## src/rtl/fp_pkg.sv

```systemverilog
// Shared floating-point definitions: operand classes, flag bit positions,
// and width-generic constant helpers used by the FP datapath blocks.
package fp_pkg;

  typedef enum logic [1:0] {
    FP_ZERO = 2'd0,
    FP_NORM = 2'd1,
    FP_INF  = 2'd2,
    FP_NAN  = 2'd3
  } fp_class_t;

  localparam int FLG_INV = 3;
  localparam int FLG_OVF = 2;
  localparam int FLG_UNF = 1;
  localparam int FLG_INX = 0;

  function automatic int fp_bias(input int exp_w);
    return (1 << (exp_w - 1)) - 1;
  endfunction

  // Canonical quiet NaN {0, all-ones, 1, zeros}, right-aligned in 64 bits.
  function automatic logic [63:0] fp_qnan(input int exp_w, input int man_w);
    logic [63:0] v;
    v = ((64'd1 << exp_w) - 64'd1) << man_w;
    v = v | (64'd1 << (man_w - 1));
    return v;
  endfunction

endpackage

```

## src/rtl/fp_mul_pipe_if.sv

```systemverilog
// Operand/result handshake bundle for the pipelined FP multiplier.
interface fp_mul_pipe_if #(
  parameter int EXP_W = 5,
  parameter int MAN_W = 10
);
  localparam int W = 1 + EXP_W + MAN_W;

  logic         in_valid_i;
  logic         in_ready_o;
  logic [W-1:0] opA_i;
  logic [W-1:0] opB_i;
  logic         out_valid_o;
  logic         out_ready_i;
  logic [W-1:0] MUL_o;
  logic [3:0]   flags_o;

  modport master (
    output in_valid_i, opA_i, opB_i, out_ready_i,
    input  in_ready_o, out_valid_o, MUL_o, flags_o
  );

  modport slave (
    input  in_valid_i, opA_i, opB_i, out_ready_i,
    output in_ready_o, out_valid_o, MUL_o, flags_o
  );
endinterface

```

## src/rtl/fp_round_pack.sv

```systemverilog
// Combinational round-to-nearest-even, exception priority and result packing.
// Takes a normalised significand (hidden bit stripped) and an unbiased-range exponent.
module fp_round_pack
  import fp_pkg::*;
#(
  parameter int EXP_W = 5,
  parameter int MAN_W = 10
) (
  input  logic                     sign_i,
  input  fp_class_t                cls_a_i,
  input  fp_class_t                cls_b_i,
  input  logic signed [EXP_W+1:0]  exp_i,
  input  logic [2*MAN_W:0]         sig_i,
  output logic [EXP_W+MAN_W:0]     result_o,
  output logic [3:0]               flags_o
);

  localparam logic [63:0]          QNAN_FULL = fp_qnan(EXP_W, MAN_W);
  localparam logic [EXP_W+MAN_W:0] QNAN      = QNAN_FULL[EXP_W+MAN_W:0];

  function automatic logic [MAN_W:0] rne(input logic [MAN_W-1:0] frac,
                                         input logic guard,
                                         input logic sticky);
    return {1'b0, frac} + {{MAN_W{1'b0}}, guard & (sticky | frac[0])};
  endfunction

  // Returns {overflow, underflow} for the post-rounding exponent.
  function automatic logic [1:0] exp_range(input logic signed [EXP_W+1:0] e);
    logic ovf;
    logic unf;
    ovf = (e >= $signed({2'b00, {EXP_W{1'b1}}}));
    unf = (e <= $signed({(EXP_W+2){1'b0}}));
    return {ovf, unf};
  endfunction

  logic [MAN_W-1:0]        frac_t;
  logic                    guard;
  logic                    sticky;
  logic [MAN_W:0]          rnd;
  logic                    carry;
  logic signed [EXP_W+1:0] exp_r;
  logic [MAN_W-1:0]        frac_r;
  logic                    ovf;
  logic                    unf;
  logic                    is_nan;
  logic                    is_inf;
  logic                    is_zero;

  always_comb begin
    frac_t   = sig_i[2*MAN_W:MAN_W+1];
    guard    = sig_i[MAN_W];
    sticky   = |sig_i[MAN_W-1:0];
    rnd      = rne(frac_t, guard, sticky);
    carry    = rnd[MAN_W];
    exp_r    = exp_i + $signed({{(EXP_W+1){1'b0}}, carry});
    frac_r   = carry ? '0 : rnd[MAN_W-1:0];
    {ovf, unf} = exp_range(exp_r);

    is_nan  = (cls_a_i == FP_NAN) || (cls_b_i == FP_NAN) ||
              ((cls_a_i == FP_INF) && (cls_b_i == FP_ZERO)) ||
              ((cls_a_i == FP_ZERO) && (cls_b_i == FP_INF));
    is_inf  = (cls_a_i == FP_INF) || (cls_b_i == FP_INF);
    is_zero = (cls_a_i == FP_ZERO) || (cls_b_i == FP_ZERO);

    result_o = '0;
    flags_o  = '0;
    if (is_nan) begin
      result_o         = QNAN;
      flags_o[FLG_INV] = 1'b1;
    end else if (is_inf) begin
      result_o = {sign_i, {EXP_W{1'b1}}, {MAN_W{1'b0}}};
    end else if (is_zero) begin
      result_o = {sign_i, {(EXP_W+MAN_W){1'b0}}};
    end else if (ovf) begin
      result_o         = {sign_i, {EXP_W{1'b1}}, {MAN_W{1'b0}}};
      flags_o[FLG_OVF] = 1'b1;
      flags_o[FLG_INX] = 1'b1;
    end else if (unf) begin
      result_o         = {sign_i, {(EXP_W+MAN_W){1'b0}}};
      flags_o[FLG_UNF] = 1'b1;
      flags_o[FLG_INX] = 1'b1;
    end else begin
      result_o         = {sign_i, exp_r[EXP_W-1:0], frac_r};
      flags_o[FLG_INX] = guard | sticky;
    end
  end

endmodule

```

## src/rtl/fp_mul_pipe.sv

```systemverilog
// Three-stage pipelined binary FP multiplier with a global-stall valid/ready
// handshake: S1 unpack/classify/multiply, S2 normalise, S3 round/pack.
module fp_mul_pipe
  import fp_pkg::*;
#(
  parameter int EXP_W = 5,
  parameter int MAN_W = 10
) (
  input  logic         clk_i,
  input  logic         rst_i,
  fp_mul_pipe_if.slave bus
);

  localparam int W    = 1 + EXP_W + MAN_W;
  localparam int PW   = 2 * MAN_W + 2;
  localparam int EW   = EXP_W + 2;
  localparam int BIAS = fp_bias(EXP_W);
  localparam logic signed [EW-1:0] BIAS_S = BIAS[EW-1:0];
  localparam logic signed [EW-1:0] ONE_S  = {{(EW-1){1'b0}}, 1'b1};

  function automatic fp_class_t classify(input logic [EXP_W-1:0] e,
                                         input logic [MAN_W-1:0] f);
    if (e == '0) return FP_ZERO;
    if (&e)      return (f == '0) ? FP_INF : FP_NAN;
    return FP_NORM;
  endfunction

  logic advance;
  assign advance       = !bus.out_valid_o || bus.out_ready_i;
  assign bus.in_ready_o = advance;

  logic             sign_a, sign_b;
  logic [EXP_W-1:0] exp_a, exp_b;
  logic [MAN_W-1:0] frac_a, frac_b;
  assign {sign_a, exp_a, frac_a} = bus.opA_i;
  assign {sign_b, exp_b, frac_b} = bus.opB_i;

  logic [PW-1:0]         prod_s1;
  logic signed [EW-1:0]  exp_s1;
  assign prod_s1 = PW'({1'b1, frac_a}) * PW'({1'b1, frac_b});
  assign exp_s1  = $signed({2'b00, exp_a}) + $signed({2'b00, exp_b}) - BIAS_S;

  // ---- S1 -> S2 boundary: classified operands and raw significand product
  logic                 vld_p0;
  logic                 sign_p0;
  fp_class_t            cls_a_p0, cls_b_p0;
  logic signed [EW-1:0] exp_p0;
  logic [PW-1:0]        prod_p0;

  always_ff @(posedge clk_i or posedge rst_i) begin
    if (rst_i)        vld_p0 <= 1'b0;
    else if (advance) vld_p0 <= bus.in_valid_i;
  end

  always_ff @(posedge clk_i) begin
    if (advance) begin
      sign_p0  <= sign_a ^ sign_b;
      cls_a_p0 <= classify(exp_a, frac_a);
      cls_b_p0 <= classify(exp_b, frac_b);
      exp_p0   <= exp_s1;
      prod_p0  <= prod_s1;
    end
  end

  // Product lies in [1,4): either take the top bit as the hidden one and bump
  // the exponent, or shift left so the hidden one lands in the same place.
  logic [PW-2:0]        sig_s2;
  logic signed [EW-1:0] exp_s2;
  always_comb begin
    if (prod_p0[PW-1]) begin
      sig_s2 = prod_p0[PW-2:0];
      exp_s2 = exp_p0 + ONE_S;
    end else begin
      sig_s2 = {prod_p0[PW-3:0], 1'b0};
      exp_s2 = exp_p0;
    end
  end

  // ---- S2 -> S3 boundary: normalised significand without hidden bit
  logic                 vld_p1;
  logic                 sign_p1;
  fp_class_t            cls_a_p1, cls_b_p1;
  logic signed [EW-1:0] exp_p1;
  logic [PW-2:0]        sig_p1;

  always_ff @(posedge clk_i or posedge rst_i) begin
    if (rst_i)        vld_p1 <= 1'b0;
    else if (advance) vld_p1 <= vld_p0;
  end

  always_ff @(posedge clk_i) begin
    if (advance) begin
      sign_p1  <= sign_p0;
      cls_a_p1 <= cls_a_p0;
      cls_b_p1 <= cls_b_p0;
      exp_p1   <= exp_s2;
      sig_p1   <= sig_s2;
    end
  end

  logic [W-1:0] res_s3;
  logic [3:0]   flg_s3;

  fp_round_pack #(
    .EXP_W (EXP_W),
    .MAN_W (MAN_W)
  ) u_round_pack (
    .sign_i   (sign_p1),
    .cls_a_i  (cls_a_p1),
    .cls_b_i  (cls_b_p1),
    .exp_i    (exp_p1),
    .sig_i    (sig_p1),
    .result_o (res_s3),
    .flags_o  (flg_s3)
  );

  // ---- S3 output register: result and flags are cleared on reset
  always_ff @(posedge clk_i or posedge rst_i) begin
    if (rst_i) begin
      bus.out_valid_o <= 1'b0;
      bus.MUL_o       <= '0;
      bus.flags_o     <= '0;
    end else if (advance) begin
      bus.out_valid_o <= vld_p1;
      bus.MUL_o       <= res_s3;
      bus.flags_o     <= flg_s3;
    end
  end

endmodule

```

## src/flat_wrapper.sv

```systemverilog
// flat-port wrapper written by rule: the top's interface ports become plain ports
module fp_mul_pipe_flat import fp_pkg::*;
#(
  parameter int EXP_W = 5,
  parameter int MAN_W = 10
)
  (clk_i, rst_i, bus_in_valid_i, bus_opA_i, bus_opB_i, bus_out_ready_i, bus_in_ready_o, bus_out_valid_o, bus_MUL_o, bus_flags_o);
  fp_mul_pipe_if #(.EXP_W(EXP_W), .MAN_W(MAN_W)) bus_i ();
  input  logic clk_i;
  input  logic rst_i;
  input wire logic [$bits(bus_i.in_valid_i)-1:0] bus_in_valid_i;
  input wire logic [$bits(bus_i.opA_i)-1:0] bus_opA_i;
  input wire logic [$bits(bus_i.opB_i)-1:0] bus_opB_i;
  input wire logic [$bits(bus_i.out_ready_i)-1:0] bus_out_ready_i;
  output wire logic [$bits(bus_i.in_ready_o)-1:0] bus_in_ready_o;
  output wire logic [$bits(bus_i.out_valid_o)-1:0] bus_out_valid_o;
  output wire logic [$bits(bus_i.MUL_o)-1:0] bus_MUL_o;
  output wire logic [$bits(bus_i.flags_o)-1:0] bus_flags_o;
  assign bus_i.in_valid_i = bus_in_valid_i;
  assign bus_i.opA_i = bus_opA_i;
  assign bus_i.opB_i = bus_opB_i;
  assign bus_i.out_ready_i = bus_out_ready_i;
  assign bus_in_ready_o = bus_i.in_ready_o;
  assign bus_out_valid_o = bus_i.out_valid_o;
  assign bus_MUL_o = bus_i.MUL_o;
  assign bus_flags_o = bus_i.flags_o;
  fp_mul_pipe #(.EXP_W(EXP_W), .MAN_W(MAN_W)) u_core (.clk_i(clk_i), .rst_i(rst_i), .bus(bus_i));
endmodule
```

## config.mk

```make
export PLATFORM = ihp-sg13g2
export DESIGN_NAME = fp_mul_pipe_flat
export DESIGN_NICKNAME = d
export VERILOG_FILES = /design/src/rtl/fp_pkg.sv /design/src/rtl/fp_mul_pipe_if.sv /design/src/rtl/fp_round_pack.sv /design/src/rtl/fp_mul_pipe.sv /design/src/flat_wrapper.sv
export SDC_FILE = /design/constraint.sdc
export NUM_CORES = 1
export LEC_CHECK = 0
export ABC_CLOCK_PERIOD_IN_PS = 3200
export BUFFER_PORTS_ARGS = -buffer_cell sg13g2_buf_2
export CORE_ASPECT_RATIO = 0.9
export CORE_MARGIN = 18
export CORE_UTILIZATION = 55
export CTS_BUF_LIST = sg13g2_buf_8
export DETAILED_ROUTE_END_ITERATION = 12
export PLACE_DENSITY = 0.78
export SKIP_LAST_GASP = 1
export SYNTH_ARGS = -nofsm -noshare
export SYNTH_HDL_FRONTEND = slang
export SYNTH_SLANG_ARGS = --single-unit
```

## constraint.sdc

```tcl
create_clock -name clk_i -period 3.2 [get_ports clk_i]
set_clock_uncertainty 0.1 [all_clocks]
set_input_delay 0.16 -clock clk_i [delete_from_list [all_inputs] [get_ports clk_i]]
set_output_delay 0.16 -clock clk_i [all_outputs]
set_load 0.02 [all_outputs]
```

==> results of run 1 <==
worst max-delay path: stages:
cell	delay (ns)
sg13g2_buf_2	0.09
sg13g2_buf_1	0.15
sg13g2_buf_1	0.12
sg13g2_nand2_1	0.12
sg13g2_xor2_1	0.16
sg13g2_and2_1	0.12
sg13g2_a221oi_1	0.16
sg13g2_and4_1	0.22
sg13g2_xnor2_1	0.17
sg13g2_nand3_1	0.14
sg13g2_a221oi_1	0.26
sg13g2_buf_1	0.12
sg13g2_a21o_1	0.13
sg13g2_nand3_1	0.11
sg13g2_nand4_1	0.08
sg13g2_nand3_1	0.12
sg13g2_and3_1	0.14
sg13g2_or4_1	0.18
sg13g2_a21oi_2	0.08
sg13g2_xor2_1	0.13
sg13g2_a21oi_1	0.09
path summary, 6_finish.rpt:
path / to / slack [ns] / cells past startpoint / from
min reg2reg: u_core.bus.MUL_o[0] / 0.18 / 2 / u_core.bus.MUL_o[0]
min: u_core.vld_p0 / 0.02 / 2 / bus_in_valid_i
max: u_core.prod_p0[19] / 0.16 / 21 / bus_opB_i[5]
min in group asynchronous: u_core.bus.MUL_o[13] / 0.10 / 2 / rst_i
max in group asynchronous: u_core.bus.MUL_o[4] / 2.41 / 4 / rst_i
max reg2reg: u_core.bus.MUL_o[1] / 0.73 / 12 / u_core.sig_p1[10]
flip-flops by register name, summed over array words and instances (netlist names):
name and flops:
u_core.exp_p1 7, u_core.sign_p1 1, u_core.exp_p0 7, u_core.cls_b_p0 2
u_core.vld_p1 1, u_core.cls_b_p1 2, u_core.bus.flags_o 4, u_core.bus.MUL_o 16
u_core.vld_p0 1, u_core.bus.out_valid_o 1, u_core.cls_a_p0 2, u_core.sig_p1 21
u_core.prod_p0 22, u_core.sign_p0 1, u_core.cls_a_p1 2
power by group through the flow:
stage,logic (mW),clock network [mW],registers (mW)
final,3.67,0.670,2.37
after global routing,4.07,0.724,2.40
after CTS,3.49,0.684,2.37
after detailed placement,3.47,0,2.38
after global placement,3.35,0,2.37
after floorplan,2.75,0,2.33
per-layer routing:
layer	wire length, um	vias up	track usage	share of wire
Metal5	36	-	0	0.00083
Metal4	2200	6	0.000162	0.051
Metal3	19300	490	0.167	0.44
Metal2	21800	5608	0.259	0.50
Metal1	-	6502	-	-
Yosys cell counts (28+ instances only):
library cell,n
sg13g2_or2_1,37
sg13g2_dfrbpq_1,90
sg13g2_buf_2,30
sg13g2_nor2b_1,55
sg13g2_xnor2_1,142
sg13g2_nor2_1,128
sg13g2_buf_1,137
sg13g2_o21ai_1,199
sg13g2_a21o_1,45
sg13g2_nor3_1,57
sg13g2_nand4_1,34
sg13g2_a22oi_1,54
sg13g2_a21oi_1,125
sg13g2_nand2_1,253
sg13g2_and2_1,44
sg13g2_xor2_1,59
sg13g2_a221oi_1,28
sg13g2_nand2b_1,40
sg13g2_mux2_1,31
sg13g2_nand3_1,54
sg13g2_inv_1,52
area by class of cell:
class	count	area [um^2]
inverters	53	290
fillers	2202	15500
tie cells	67	486
repair buffers	301	2460
clock inverters	6	32.7
multi-input cells	1466	14800
clock buffers	17	401
flip-flops and latches	90	4410
metrics by stage:
step	cells	setup slack, ns	utilization	instance area, um^2
2_1_floorplan	1876	0.393	-	21800
3_3_place_gp	1936	-0.00850	0.574	22100
3_5_place_dp	1936	-0.152	0.574	22100
4_1_cts	1959	0.0804	0.586	22500
5_1_grt	2000	-0.0698	0.596	22900
6_report	2000	0.161	0.596	22900
cells by family (layout without fill, tap and decap cells):
logic type | count (synthesis) | in the layout | share of synthesized area
and+or+nand+nor | 778 | 778 | 0.314
AOI/OAI and AO/OA | 456 | 456 | 0.214
buffers and inverters | 253 | 377 | 0.102
xor gates and xnor gates | 201 | 201 | 0.137
DFF | 90 | 90 | 0.207
muxes | 31 | 31 | 0.0264
other | 1 | 67 | 0.000340
repair_timing:
| item | in CTS | in global routing |
|---|---|---|
| setup buffers | 0 | 41 |
| gates resized for setup | 0 | 11 |
| endpoints found under the setup margin | 0 | 8 |
==> impl_metrics.prom, run 1 <==
# TYPE chip_impl_metric gauge
chip_impl_metric{name="yosys_register_bits",unit=""} 90
chip_impl_metric{name="first_pass_grt_wire_length",unit="um"} 70100
chip_impl_metric{name="fmaxAchievable",unit="GHz"} 0.329
chip_impl_metric{name="final-setup-viol-count",unit=""} 0
chip_impl_metric{name="ys_types",unit=""} 37
chip_impl_metric{name="antenna_found_initial",unit=""} 0
chip_impl_metric{name="initial_core_utilization",unit=""} 0.556
chip_impl_metric{name="htree_num_levels",unit=""} 4
chip_impl_metric{name="cts-root-to-sink-buffers",unit=""} 2
chip_impl_metric{name="die_height",unit="um"} 223
chip_impl_metric{name="cts.sink_count",unit=""} 90
chip_impl_metric{name="detail_route.vias_per_cell",unit=""} 6.30
chip_impl_metric{name="floorplan.core_area",unit="um^2"} 38400
chip_impl_info{name="holdCritPathClass",value="primary input to flop"} 1
chip_impl_metric{name="period_needed",unit="ns"} 3.04
chip_impl_info{name="netlist_top_cells_area",value="sg13g2_dfrbpq_1, sg13g2_xnor2_1, sg13g2_nand2_1"} 1
chip_impl_metric{name="antenna_violating_nets_post_route",unit=""} 0
chip_impl_metric{name="first_global_vias",unit=""} 12000
chip_impl_metric{name="ys_warnings",unit=""} 1
chip_impl_info{name="timing.setup.critical_path_class",value="primary input to flop"} 1
chip_impl_metric{name="ir_drop",unit="V"} 0.00848
chip_impl_metric{name="share_clk_of_total_power",unit=""} 0.100
chip_impl_metric{name="well_tap_count",unit=""} 0
chip_impl_metric{name="drc_errors",unit=""} 0
chip_impl_info{name="setup_repair_after_global_routing_missed_its_margin",value="true"} 1
chip_impl_metric{name="fin_setup_tns",unit="ns"} 0
chip_impl_metric{name="fin_total_pwr",unit="mW"} 6.71
chip_impl_metric{name="placement.io_buffers",unit=""} 57
chip_impl_metric{name="synth.cell_area",unit="um^2"} 21300
chip_impl_metric{name="slew_headroom",unit=""} 0.866
chip_impl_info{name="run_status",value="complete, but fails checks"} 1
chip_impl_metric{name="antenna_cells",unit=""} 0
chip_impl_metric{name="worst_pin_slew",unit="ns"} 0.336
chip_impl_metric{name="required_time_at_the_worst_slack_endpoint",unit="ns"} 3.20
chip_impl_info{name="cts_root_buffer",value="sg13g2_buf_8"} 1
chip_impl_info{name="layout_common_cells",value="sg13g2_nand2_1, sg13g2_o21ai_1, sg13g2_buf_1, sg13g2_xnor2_1, sg13g2_nor2_1"} 1
chip_impl_metric{name="cts_hold_repair.buffers",unit=""} 0
chip_impl_metric{name="data_arrival_time_of_the_critical_path",unit="ns"} 3.04
chip_impl_metric{name="postSynthCellCount",unit=""} 1810
chip_impl_metric{name="p_leak",unit="nW"} 1070
chip_impl_info{name="leading_cell_type_in_the_layout_fill_and_taps_excluded",value="sg13g2_nand2_1"} 1
chip_impl_metric{name="period_share",unit=""} 0.950
chip_impl_metric{name="post_route_cells_drive_above_1_share",unit=""} 0.0705
chip_impl_metric{name="area.growth.synth_to_final",unit="%"} 7.17
chip_impl_metric{name="p_seq_frac",unit=""} 0.353
chip_impl_metric{name="detail_route.wl_per_cell",unit="um"} 21.6
chip_impl_metric{name="slew_viol_final",unit=""} 0
chip_impl_metric{name="power-per-cell-area",unit="nW/um^2"} 293
chip_impl_metric{name="fin_nets",unit=""} 2032
chip_impl_metric{name="finalHoldViolations",unit=""} 0
chip_impl_metric{name="hold_ws",unit="ns"} 0.0244
chip_impl_metric{name="maxCapViolations",unit=""} 0
chip_impl_metric{name="cp_max_fo",unit=""} 7
chip_impl_metric{name="gp_routability_congestion",unit=""} 0.459
chip_impl_info{name="synth_area_leader_cell",value="sg13g2_dfrbpq_1"} 1
chip_impl_metric{name="synth_largest_type_area_fraction",unit=""} 0.207
chip_impl_metric{name="cts_buffers",unit=""} 17
chip_impl_info{name="synthFlopType",value="sg13g2_dfrbpq_1"} 1
chip_impl_metric{name="cellInternalPower",unit="mW"} 4.15
chip_impl_metric{name="global_route.overflow_total",unit=""} 0
chip_impl_metric{name="source_to_sink_clock_delay_at_the_later_pin_of_the_worst_skew_pair",unit="ns"} 0.23
chip_impl_metric{name="ys_seq_area_frac",unit=""} 0.207
chip_impl_metric{name="first_iter_violations",unit=""} 773
chip_impl_metric{name="drv_fanout",unit=""} 1
chip_impl_info{name="setup.worst_path.start_class",value="primary input"} 1
chip_impl_info{name="worst_setup_path_end_kind",value="flop"} 1
chip_impl_info{name="tritoncts",value="done"} 1
chip_impl_metric{name="switchingPower",unit="mW"} 2.56
chip_impl_metric{name="route.final.wire_length",unit="um"} 43300
chip_impl_metric{name="dr.pass1.iters",unit=""} 5
chip_impl_metric{name="die_width",unit="um"} 244
chip_impl_metric{name="clkSlewWorstSetupHoldPaths",unit="ns"} 0.03
chip_impl_info{name="violations",value="max-fanout violations"} 1
chip_impl_metric{name="syn_area_per_cell",unit="um^2"} 11.8
chip_impl_metric{name="die_footprint",unit="um^2"} 54300
chip_impl_metric{name="io_pins",unit=""} 58
chip_impl_metric{name="post-dp-hpwl",unit="um"} 35800
chip_impl_metric{name="core.rowCount",unit=""} 49
chip_impl_metric{name="switching_part_of_the_total_power",unit=""} 0.381
chip_impl_metric{name="comb_power_share",unit=""} 0.547
chip_impl_metric{name="vias",unit=""} 12600
chip_impl_metric{name="globalRouteTotalUtil",unit=""} 0.104
chip_impl_metric{name="pin_count_of_the_biggest_net_entering_global_routing",unit=""} 17
Note: power is estimated with default switching activity, not from simulation.
==> inputs of run 2 (changes only) <==
--- a/config.mk
+++ b/config.mk
@@ -9,10 +9,10 @@
 export BUFFER_PORTS_ARGS = -buffer_cell sg13g2_buf_2
 export CORE_ASPECT_RATIO = 0.9
 export CORE_MARGIN = 18
-export CORE_UTILIZATION = 55
+export CORE_UTILIZATION = 65
 export CTS_BUF_LIST = sg13g2_buf_8
 export DETAILED_ROUTE_END_ITERATION = 12
-export PLACE_DENSITY = 0.78
+export PLACE_DENSITY = 0.9
 export SKIP_LAST_GASP = 1
 export SYNTH_ARGS = -nofsm -noshare
 export SYNTH_HDL_FRONTEND = slang
==> run 2 against run 1 <==
Compared with the run above:
- sequential share of layout area is 0.084 points higher
- the run still ends with max-fanout violations unresolved
- via count rose by 4.6%
- non-clock buffer count decreased by 6
- highest routed layer unchanged
- largest cell class unchanged
- power down 0.12%
- critical path depth unchanged
- cell area shrank 0.44%
- sequential power about the same
==> impl_metrics.prom, run 2 (synthesis results as in run 1) <==
# TYPE chip_impl_metric gauge
chip_impl_info{name="run_status",value="complete, but fails checks"} 1
chip_impl_info{name="violations",value="max-fanout violations"} 1
chip_impl_metric{name="drc_errors",unit=""} 0
chip_impl_metric{name="detail_route.wl_per_cell",unit="um"} 22.8
chip_impl_metric{name="period_share",unit=""} 0.964
chip_impl_metric{name="largest_register_ffs",unit=""} 22
chip_impl_metric{name="slew_viol_final",unit=""} 0
chip_impl_metric{name="first_pass_grt_wire_length",unit="um"} 71800
chip_impl_metric{name="source_to_sink_clock_delay_at_the_later_pin_of_the_worst_skew_pair",unit="ns"} 0.23
chip_impl_metric{name="post_route_cells_drive_above_1_share",unit=""} 0.0652
chip_impl_metric{name="switching_part_of_the_total_power",unit=""} 0.392
chip_impl_metric{name="first_global_vias",unit=""} 12000
chip_impl_metric{name="pin_count_of_the_biggest_net_entering_global_routing",unit=""} 17
chip_impl_metric{name="globalRouteTotalUtil",unit=""} 0.123
chip_impl_metric{name="placement.io_buffers",unit=""} 57
chip_impl_metric{name="route.final.wire_length",unit="um"} 45500
chip_impl_metric{name="vias",unit=""} 13200
chip_impl_metric{name="antenna_cells",unit=""} 0
chip_impl_info{name="leading_cell_type_in_the_layout_fill_and_taps_excluded",value="sg13g2_nand2_1"} 1
chip_impl_metric{name="hold_ws",unit="ns"} 0.0268
chip_impl_metric{name="core.rowCount",unit=""} 45
chip_impl_metric{name="final_core_utilization",unit=""} 0.703
chip_impl_metric{name="htree_num_levels",unit=""} 4
chip_impl_metric{name="cts-root-to-sink-buffers",unit=""} 2
chip_impl_metric{name="post-dp-hpwl",unit="um"} 36100
chip_impl_info{name="largest-register",value="u_core.prod_p0"} 1
chip_impl_metric{name="finalHoldViolations",unit=""} 0
chip_impl_metric{name="power-per-cell-area",unit="nW/um^2"} 294
chip_impl_metric{name="initial_core_utilization",unit=""} 0.658
chip_impl_metric{name="ir_drop",unit="V"} 0.00819
chip_impl_info{name="crit_path_cell_trace",value="buf_2, buf_2, buf_2, nand4_1, o21ai_1, buf_1, nor2_1, o21ai_1, a21o_1, o21ai_1, a221oi_1, buf_1, a21o_1, nand3_1, nand4_1, nand3_1, and3_1, or4_1, a21oi_2, xor2_1, a21oi_1"} 1
chip_impl_metric{name="p_leak",unit="nW"} 732
chip_impl_metric{name="die_width",unit="um"} 227
chip_impl_info{name="holdCritPathClass",value="primary input to flop"} 1
chip_impl_info{name="tritoncts",value="done"} 1
chip_impl_metric{name="cts.sink_count",unit=""} 90
chip_impl_metric{name="final-setup-viol-count",unit=""} 0
chip_impl_metric{name="required_time_at_the_worst_slack_endpoint",unit="ns"} 3.19
chip_impl_info{name="setup_repair_after_global_routing_missed_its_margin",value="true"} 1
chip_impl_metric{name="fmaxAchievable",unit="GHz"} 0.324
chip_impl_metric{name="fin_setup_tns",unit="ns"} 0
chip_impl_metric{name="die_height",unit="um"} 208
chip_impl_metric{name="period_needed",unit="ns"} 3.08
chip_impl_metric{name="data_arrival_time_of_the_critical_path",unit="ns"} 3.07
chip_impl_metric{name="share_clk_of_total_power",unit=""} 0.102
chip_impl_metric{name="cp_max_fo",unit=""} 8
chip_impl_metric{name="first_iter_violations",unit=""} 966
chip_impl_info{name="layout_common_cells",value="sg13g2_nand2_1, sg13g2_buf_1, sg13g2_o21ai_1, sg13g2_xnor2_1, sg13g2_nor2_1"} 1
chip_impl_metric{name="cts_hold_repair.buffers",unit=""} 0
chip_impl_metric{name="switchingPower",unit="mW"} 2.62
chip_impl_metric{name="area.growth.synth_to_final",unit="%"} 6.70
chip_impl_metric{name="cp_slowest_stage_delay",unit="ns"} 0.26
chip_impl_metric{name="fin_nets",unit=""} 2026
chip_impl_metric{name="dr.pass1.iters",unit=""} 5
chip_impl_info{name="worst_setup_path_end_kind",value="flop"} 1
chip_impl_info{name="critical_path.slowest_cell",value="sg13g2_o21ai_1"} 1
chip_impl_metric{name="comb_power_share",unit=""} 0.542
chip_impl_metric{name="floorplan.core_area",unit="um^2"} 32400
chip_impl_metric{name="clkSlewWorstSetupHoldPaths",unit="ns"} 0.03
chip_impl_info{name="setup.worst_path.start_class",value="primary input"} 1
chip_impl_metric{name="global_route.overflow_total",unit=""} 0
chip_impl_metric{name="cts_buffers",unit=""} 17
chip_impl_metric{name="slew_headroom",unit=""} 0.853
chip_impl_metric{name="detail_route.vias_per_cell",unit=""} 6.61
chip_impl_metric{name="well_tap_count",unit=""} 0
chip_impl_info{name="cts_root_buffer",value="sg13g2_buf_8"} 1
chip_impl_metric{name="io_pins",unit=""} 58
chip_impl_metric{name="drv_fanout",unit=""} 1
chip_impl_metric{name="worst_pin_slew",unit="ns"} 0.369
chip_impl_metric{name="p_seq_frac",unit=""} 0.356
chip_impl_info{name="timing.setup.critical_path_class",value="primary input to flop"} 1
chip_impl_metric{name="maxCapViolations",unit=""} 0
chip_impl_info{name="largest_registers",value="u_core.prod_p0: 22 flops, u_core.sig_p1: 21 flops, u_core.bus.MUL_o: 16 flops"} 1
chip_impl_metric{name="gp_routability_congestion",unit=""} 0.475
chip_impl_metric{name="die_footprint",unit="um^2"} 47200
chip_impl_metric{name="fin_total_pwr",unit="mW"} 6.70
chip_impl_metric{name="antenna_violating_nets_post_route",unit=""} 0
chip_impl_metric{name="cellInternalPower",unit="mW"} 4.08
chip_impl_metric{name="antenna_found_initial",unit=""} 0
[run 2: changes by cell type in the layout (fill, tap and decap cells not counted), sizes merged]
| cell | previous run | this run |
|---|---|---|
| buf | 318 | 312 |
[run 2: metrics by stage]
step | setup WS [ns] | cells | area, um^2
floorplan | 0.393 | 1876 | 21800
global placement | 0.0961 | 1937 | 22000
detailed placement | -0.0535 | 1937 | 22000
CTS | 0.180 | 1960 | 22400
global route | -0.0791 | 1994 | 22800
finish | 0.117 | 1994 | 22800
[run 2: final cells by class]
cell class                      instances  area [um^2]
Multi-Input combinational cell       1466        14800
Fill cell                            1566         9640
Sequential cell                        90         4410
Timing Repair Buffer                  295         2330
Tie cell                               67          486
Clock buffer                           17          401
Inverter                               53          290
Clock inverter                          6         32.7
[run 2: repair_timing]
action,CTS,global route
endpoints found under the hold margin,0,0
setup buffers,0,34
gates resized for setup,0,15
setup endpoints to repair,0,8
[run 2: final timing paths]
path | end | from | cells past startpoint | slack, ns
max | u_core.prod_p0[19] | bus_opA_i[2] | 21 | 0.12
min | u_core.vld_p0 | bus_in_valid_i | 2 | 0.03
min in group asynchronous | u_core.bus.flags_o[0] | rst_i | 2 | 0.08
max in group asynchronous | u_core.vld_p1 | rst_i | 4 | 2.40
max reg2reg | u_core.bus.MUL_o[7] | u_core.sig_p1[10] | 12 | 0.55
min reg2reg | u_core.bus.MUL_o[1] | u_core.bus.MUL_o[1] | 2 | 0.18
[run 2: worst max-delay path, delay by kind of cell]
family	cells	cell delay [ns]
AO/OA/AOI/OAI	8	1.19
AND/OR/NAND/NOR	7	0.86
buffers and inverters	5	0.72
XOR/XNOR	1	0.11
[run 2: power by group through the flow]
stage / Combinational, mW / Sequential, mW / Clock (mW)
3_5_place_dp: 3.42 / 2.39 / 0
4_1_cts: 3.46 / 2.38 / 0.687
5_1_grt: 3.98 / 2.42 / 0.723
3_3_place_gp: 3.27 / 2.37 / 0
6_report: 3.63 / 2.38 / 0.684
2_1_floorplan: 2.75 / 2.33 / 0
[run 2: per-layer routing]
layer	routed length, um	share of wire	global-route usage	up-vias
Metal5	25	0.00055	0	-
Metal4	4000	0.088	0.00341	6
Metal2	22200	0.49	0.319	5892
Metal3	19300	0.42	0.186	807
Metal1	-	-	-	6483
==> inputs of run 3 (changes only) <==
--- a/config.mk
+++ b/config.mk
@@ -12,7 +12,8 @@
 export CORE_UTILIZATION = 65
 export CTS_BUF_LIST = sg13g2_buf_8
 export DETAILED_ROUTE_END_ITERATION = 12
-export PLACE_DENSITY = 0.9
+export PLACE_DENSITY = 0.84
+export REMOVE_ABC_BUFFERS = 1
 export SKIP_LAST_GASP = 1
 export SYNTH_ARGS = -nofsm -noshare
 export SYNTH_HDL_FRONTEND = slang
==> run 3 against run 2 <==
Compared with the run above:
- register-to-register slack gained 0.07 ns
- cell count shrank 1.7%
- non-clock buffer count shrank 33
- core utilization shrank 0.91 points
- worst hold slack gained 0.0033 ns
- clock power shrank 1%
- the flow still finishes with violations (max-fanout violations)
- combinational power shrank 5%
- wire length shrank 7.2%
- critical endpoint is now u_core.prod_p0[17]
- critical path depth shrank 3
- critical path type unchanged
- die area is the same
- via count shrank 5.7%
- power shrank 3.4%
==> impl_metrics.prom, run 3 (synthesis results as in run 1) <==
# TYPE chip_impl_metric gauge
chip_impl_metric{name="drc_errors",unit=""} 0
chip_impl_info{name="rr_startpoint",value="u_core.sig_p1[10]"} 1
chip_impl_info{name="run_status",value="complete, but fails checks"} 1
chip_impl_info{name="crit_start",value="bus_opB_i[5]"} 1
chip_impl_metric{name="hold_ws",unit="ns"} 0.0301
chip_impl_metric{name="htree_num_levels",unit=""} 4
chip_impl_metric{name="power-per-cell-area",unit="nW/um^2"} 288
chip_impl_metric{name="well_tap_count",unit=""} 0
chip_impl_info{name="layout_common_cells",value="sg13g2_nand2_1, sg13g2_o21ai_1, sg13g2_buf_1, sg13g2_xnor2_1, sg13g2_nor2_1"} 1
chip_impl_info{name="reg_to_reg_endpoint",value="u_core.bus.MUL_o[6]"} 1
chip_impl_metric{name="detail_route.wl_per_cell",unit="um"} 21.5
chip_impl_info{name="timing.setup.critical_path_class",value="primary input to flop"} 1
chip_impl_info{name="holdCritPathClass",value="primary input to flop"} 1
chip_impl_metric{name="maxCapViolations",unit=""} 0
chip_impl_info{name="largest-register",value="u_core.prod_p0"} 1
chip_impl_info{name="setup_repair_after_global_routing_missed_its_margin",value="true"} 1
chip_impl_metric{name="drv_fanout",unit=""} 1
chip_impl_metric{name="gp_routability_congestion",unit=""} 0.526
chip_impl_metric{name="global_route.overflow_total",unit=""} 0
chip_impl_metric{name="data_arrival_time_of_the_critical_path",unit="ns"} 3.02
chip_impl_metric{name="io_pins",unit=""} 58
chip_impl_info{name="setup.worst_path.start_class",value="primary input"} 1
chip_impl_metric{name="route.final.wire_length",unit="um"} 42300
chip_impl_metric{name="layout.filler_cells",unit=""} 1725
chip_impl_metric{name="worst_pin_slew",unit="ns"} 0.400
chip_impl_metric{name="initial_core_utilization",unit=""} 0.658
chip_impl_metric{name="placement.io_buffers",unit=""} 57
chip_impl_metric{name="regToRegSetupSlack",unit="ns"} 0.62
chip_impl_metric{name="floorplan.core_area",unit="um^2"} 32400
chip_impl_metric{name="antenna_violating_nets_post_route",unit=""} 0
chip_impl_metric{name="worst_hold_path.num_cells",unit=""} 2
chip_impl_metric{name="fin_nets",unit=""} 1993
chip_impl_metric{name="post-dp-hpwl",unit="um"} 34700
chip_impl_info{name="tritoncts",value="done"} 1
chip_impl_info{name="worst_hold_path.endpoint",value="u_core.vld_p0"} 1
chip_impl_metric{name="slew_viol_final",unit=""} 0
chip_impl_metric{name="final-setup-viol-count",unit=""} 0
chip_impl_metric{name="worst_r2r_path_cells",unit=""} 12
chip_impl_metric{name="first_iter_violations",unit=""} 754
chip_impl_info{name="violations",value="max-fanout violations"} 1
chip_impl_info{name="cts_root_buffer",value="sg13g2_buf_8"} 1
chip_impl_metric{name="cts-root-to-sink-buffers",unit=""} 2
chip_impl_metric{name="total_area_of_multi_input_combinational_cells",unit="um^2"} 14800
chip_impl_metric{name="period_needed",unit="ns"} 3.02
chip_impl_metric{name="grt.metal4_usage",unit=""} 0.00142
chip_impl_metric{name="post_route_cells_drive_above_1_share",unit=""} 0.0581
chip_impl_metric{name="finalHoldViolations",unit=""} 0
chip_impl_metric{name="required_time_at_the_worst_slack_endpoint",unit="ns"} 3.20
chip_impl_metric{name="clkSlewWorstSetupHoldPaths",unit="ns"} 0.03
chip_impl_metric{name="die_width",unit="um"} 227
chip_impl_metric{name="cts.sink_count",unit=""} 90
chip_impl_info{name="largest_registers",value="u_core.prod_p0: 22 flops, u_core.sig_p1: 21 flops, u_core.bus.MUL_o: 16 flops"} 1
chip_impl_metric{name="die_footprint",unit="um^2"} 47200
chip_impl_metric{name="source_to_sink_clock_delay_at_the_later_pin_of_the_worst_skew_pair",unit="ns"} 0.23
chip_impl_metric{name="ir_drop",unit="V"} 0.00927
chip_impl_metric{name="cts_buffers",unit=""} 17
chip_impl_metric{name="period_share",unit=""} 0.945
chip_impl_metric{name="core.rowCount",unit=""} 45
chip_impl_metric{name="die_height",unit="um"} 208
chip_impl_metric{name="largest_register_ffs",unit=""} 22
chip_impl_metric{name="cp_max_fo",unit=""} 8
chip_impl_metric{name="gr-usage-metal3",unit=""} 0.190
chip_impl_metric{name="dr.pass1.iters",unit=""} 5
chip_impl_metric{name="first_global_vias",unit=""} 11900
chip_impl_metric{name="vias",unit=""} 12400
chip_impl_metric{name="slew_headroom",unit=""} 0.841
chip_impl_metric{name="area.growth.synth_to_final",unit="%"} 5.31
chip_impl_info{name="leading_cell_type_in_the_layout_fill_and_taps_excluded",value="sg13g2_nand2_1"} 1
chip_impl_metric{name="pin_count_of_the_biggest_net_entering_global_routing",unit=""} 17
chip_impl_metric{name="globalRoutemetal2Util",unit=""} 0.284
chip_impl_metric{name="antenna_cells",unit=""} 0
chip_impl_info{name="worst_setup_path_end_kind",value="flop"} 1
chip_impl_metric{name="fmaxAchievable",unit="GHz"} 0.331
chip_impl_metric{name="antenna_found_initial",unit=""} 0
chip_impl_metric{name="globalRouteTotalUtil",unit=""} 0.116
chip_impl_metric{name="seqCellArea",unit="um^2"} 4410
chip_impl_info{name="busiest_layer",value="Metal2"} 1
chip_impl_metric{name="first_pass_grt_wire_length",unit="um"} 68500
chip_impl_metric{name="final_core_utilization",unit=""} 0.693
chip_impl_metric{name="fin_total_pwr",unit="mW"} 6.47
chip_impl_metric{name="p_leak",unit="nW"} 719
chip_impl_info{name="min-delay-start",value="bus_in_valid_i"} 1
chip_impl_metric{name="detail_route.vias_per_cell",unit=""} 6.34
-- run 3: cell count changes in the layout (fill, tap and decap cells not counted), moves of 2 or more --
| cell | previous run | this run |
|---|---|---|
| sg13g2_buf_1 | 204 | 182 |
| sg13g2_buf_2 | 89 | 77 |
| sg13g2_nor3_1 | 54 | 56 |
| sg13g2_nor3_2 | 5 | 3 |
| sg13g2_nor4_1 | 17 | 20 |
| sg13g2_nor4_2 | 5 | 2 |
-- run 3: metal layers --
layer	up-vias	routed length, um
Metal3	377	19400
Metal4	2	1860
Metal2	5626	21000
Metal1	6435	-
Metal5	-	21
-- run 3: timing repair --
item	in CTS	in global routing
hold buffers	0	0
setup endpoints to repair	0	8
gates resized for setup	0	5
setup buffers	0	16
-- run 3: how the worst max path moves through the flow --
stage,endpoint,slack (ns),cells after the start
2_1_floorplan,u_core.prod_p0[21],-1.41,5
3_3_place_gp,u_core.prod_p0[20],0.09,19
3_5_place_dp,u_core.prod_p0[17],-0.03,20
4_1_cts,u_core.prod_p0[17],0.21,20
5_1_grt,u_core.prod_p0[18],-0.05,19
6_report,u_core.prod_p0[17],0.18,18
-- run 3: power breakdown --
| group | internal, mW | switching [mW] |
|---|---|---|
| Sequential | 2.15 | 0.209 |
| Combinational | 1.48 | 1.95 |
| Clock | 0.392 | 0.285 |
-- run 3: layout make-up --
class | instances | share of cell area
multi-input combinational | 1466 | 0.657
sequential | 90 | 0.196
timing repair buffer | 262 | 0.0926
tie | 67 | 0.0216
clock buffer | 17 | 0.0178
inverter | 53 | 0.0129
clock inverter | 6 | 0.00145
-- run 3: worst max-delay path, cell delays in order --
cell             delay (ns)
sg13g2_buf_2           0.10
sg13g2_buf_1           0.17
sg13g2_nand2_1         0.15
sg13g2_xor2_1          0.25
sg13g2_xnor2_1         0.18
sg13g2_xnor2_1         0.18
sg13g2_xnor2_1         0.19
sg13g2_a221oi_1        0.21
sg13g2_a22oi_1         0.11
sg13g2_or4_1           0.23
sg13g2_a21o_1          0.18
sg13g2_o21ai_1         0.11
sg13g2_nand4_1         0.15
sg13g2_nand3_1         0.13
sg13g2_and3_1          0.17
sg13g2_or2_1           0.11
sg13g2_mux2_1          0.17
sg13g2_a22oi_1         0.08
-- run 3: metrics by stage --
| stage | worst slack, ns | TNS [ns] | area, um^2 | instances |
|---|---|---|---|---|
| floorplan | -1.41 | -41.41 | 19900 | 1676 |
| global placement | 0.0853 | 0 | 21900 | 1922 |
| detailed placement | -0.0322 | -0.0604 | 21900 | 1922 |
| CTS | 0.207 | 0 | 22300 | 1945 |
| global route | -0.0497 | -0.0713 | 22500 | 1961 |
| finish | 0.176 | 0 | 22500 | 1961 |
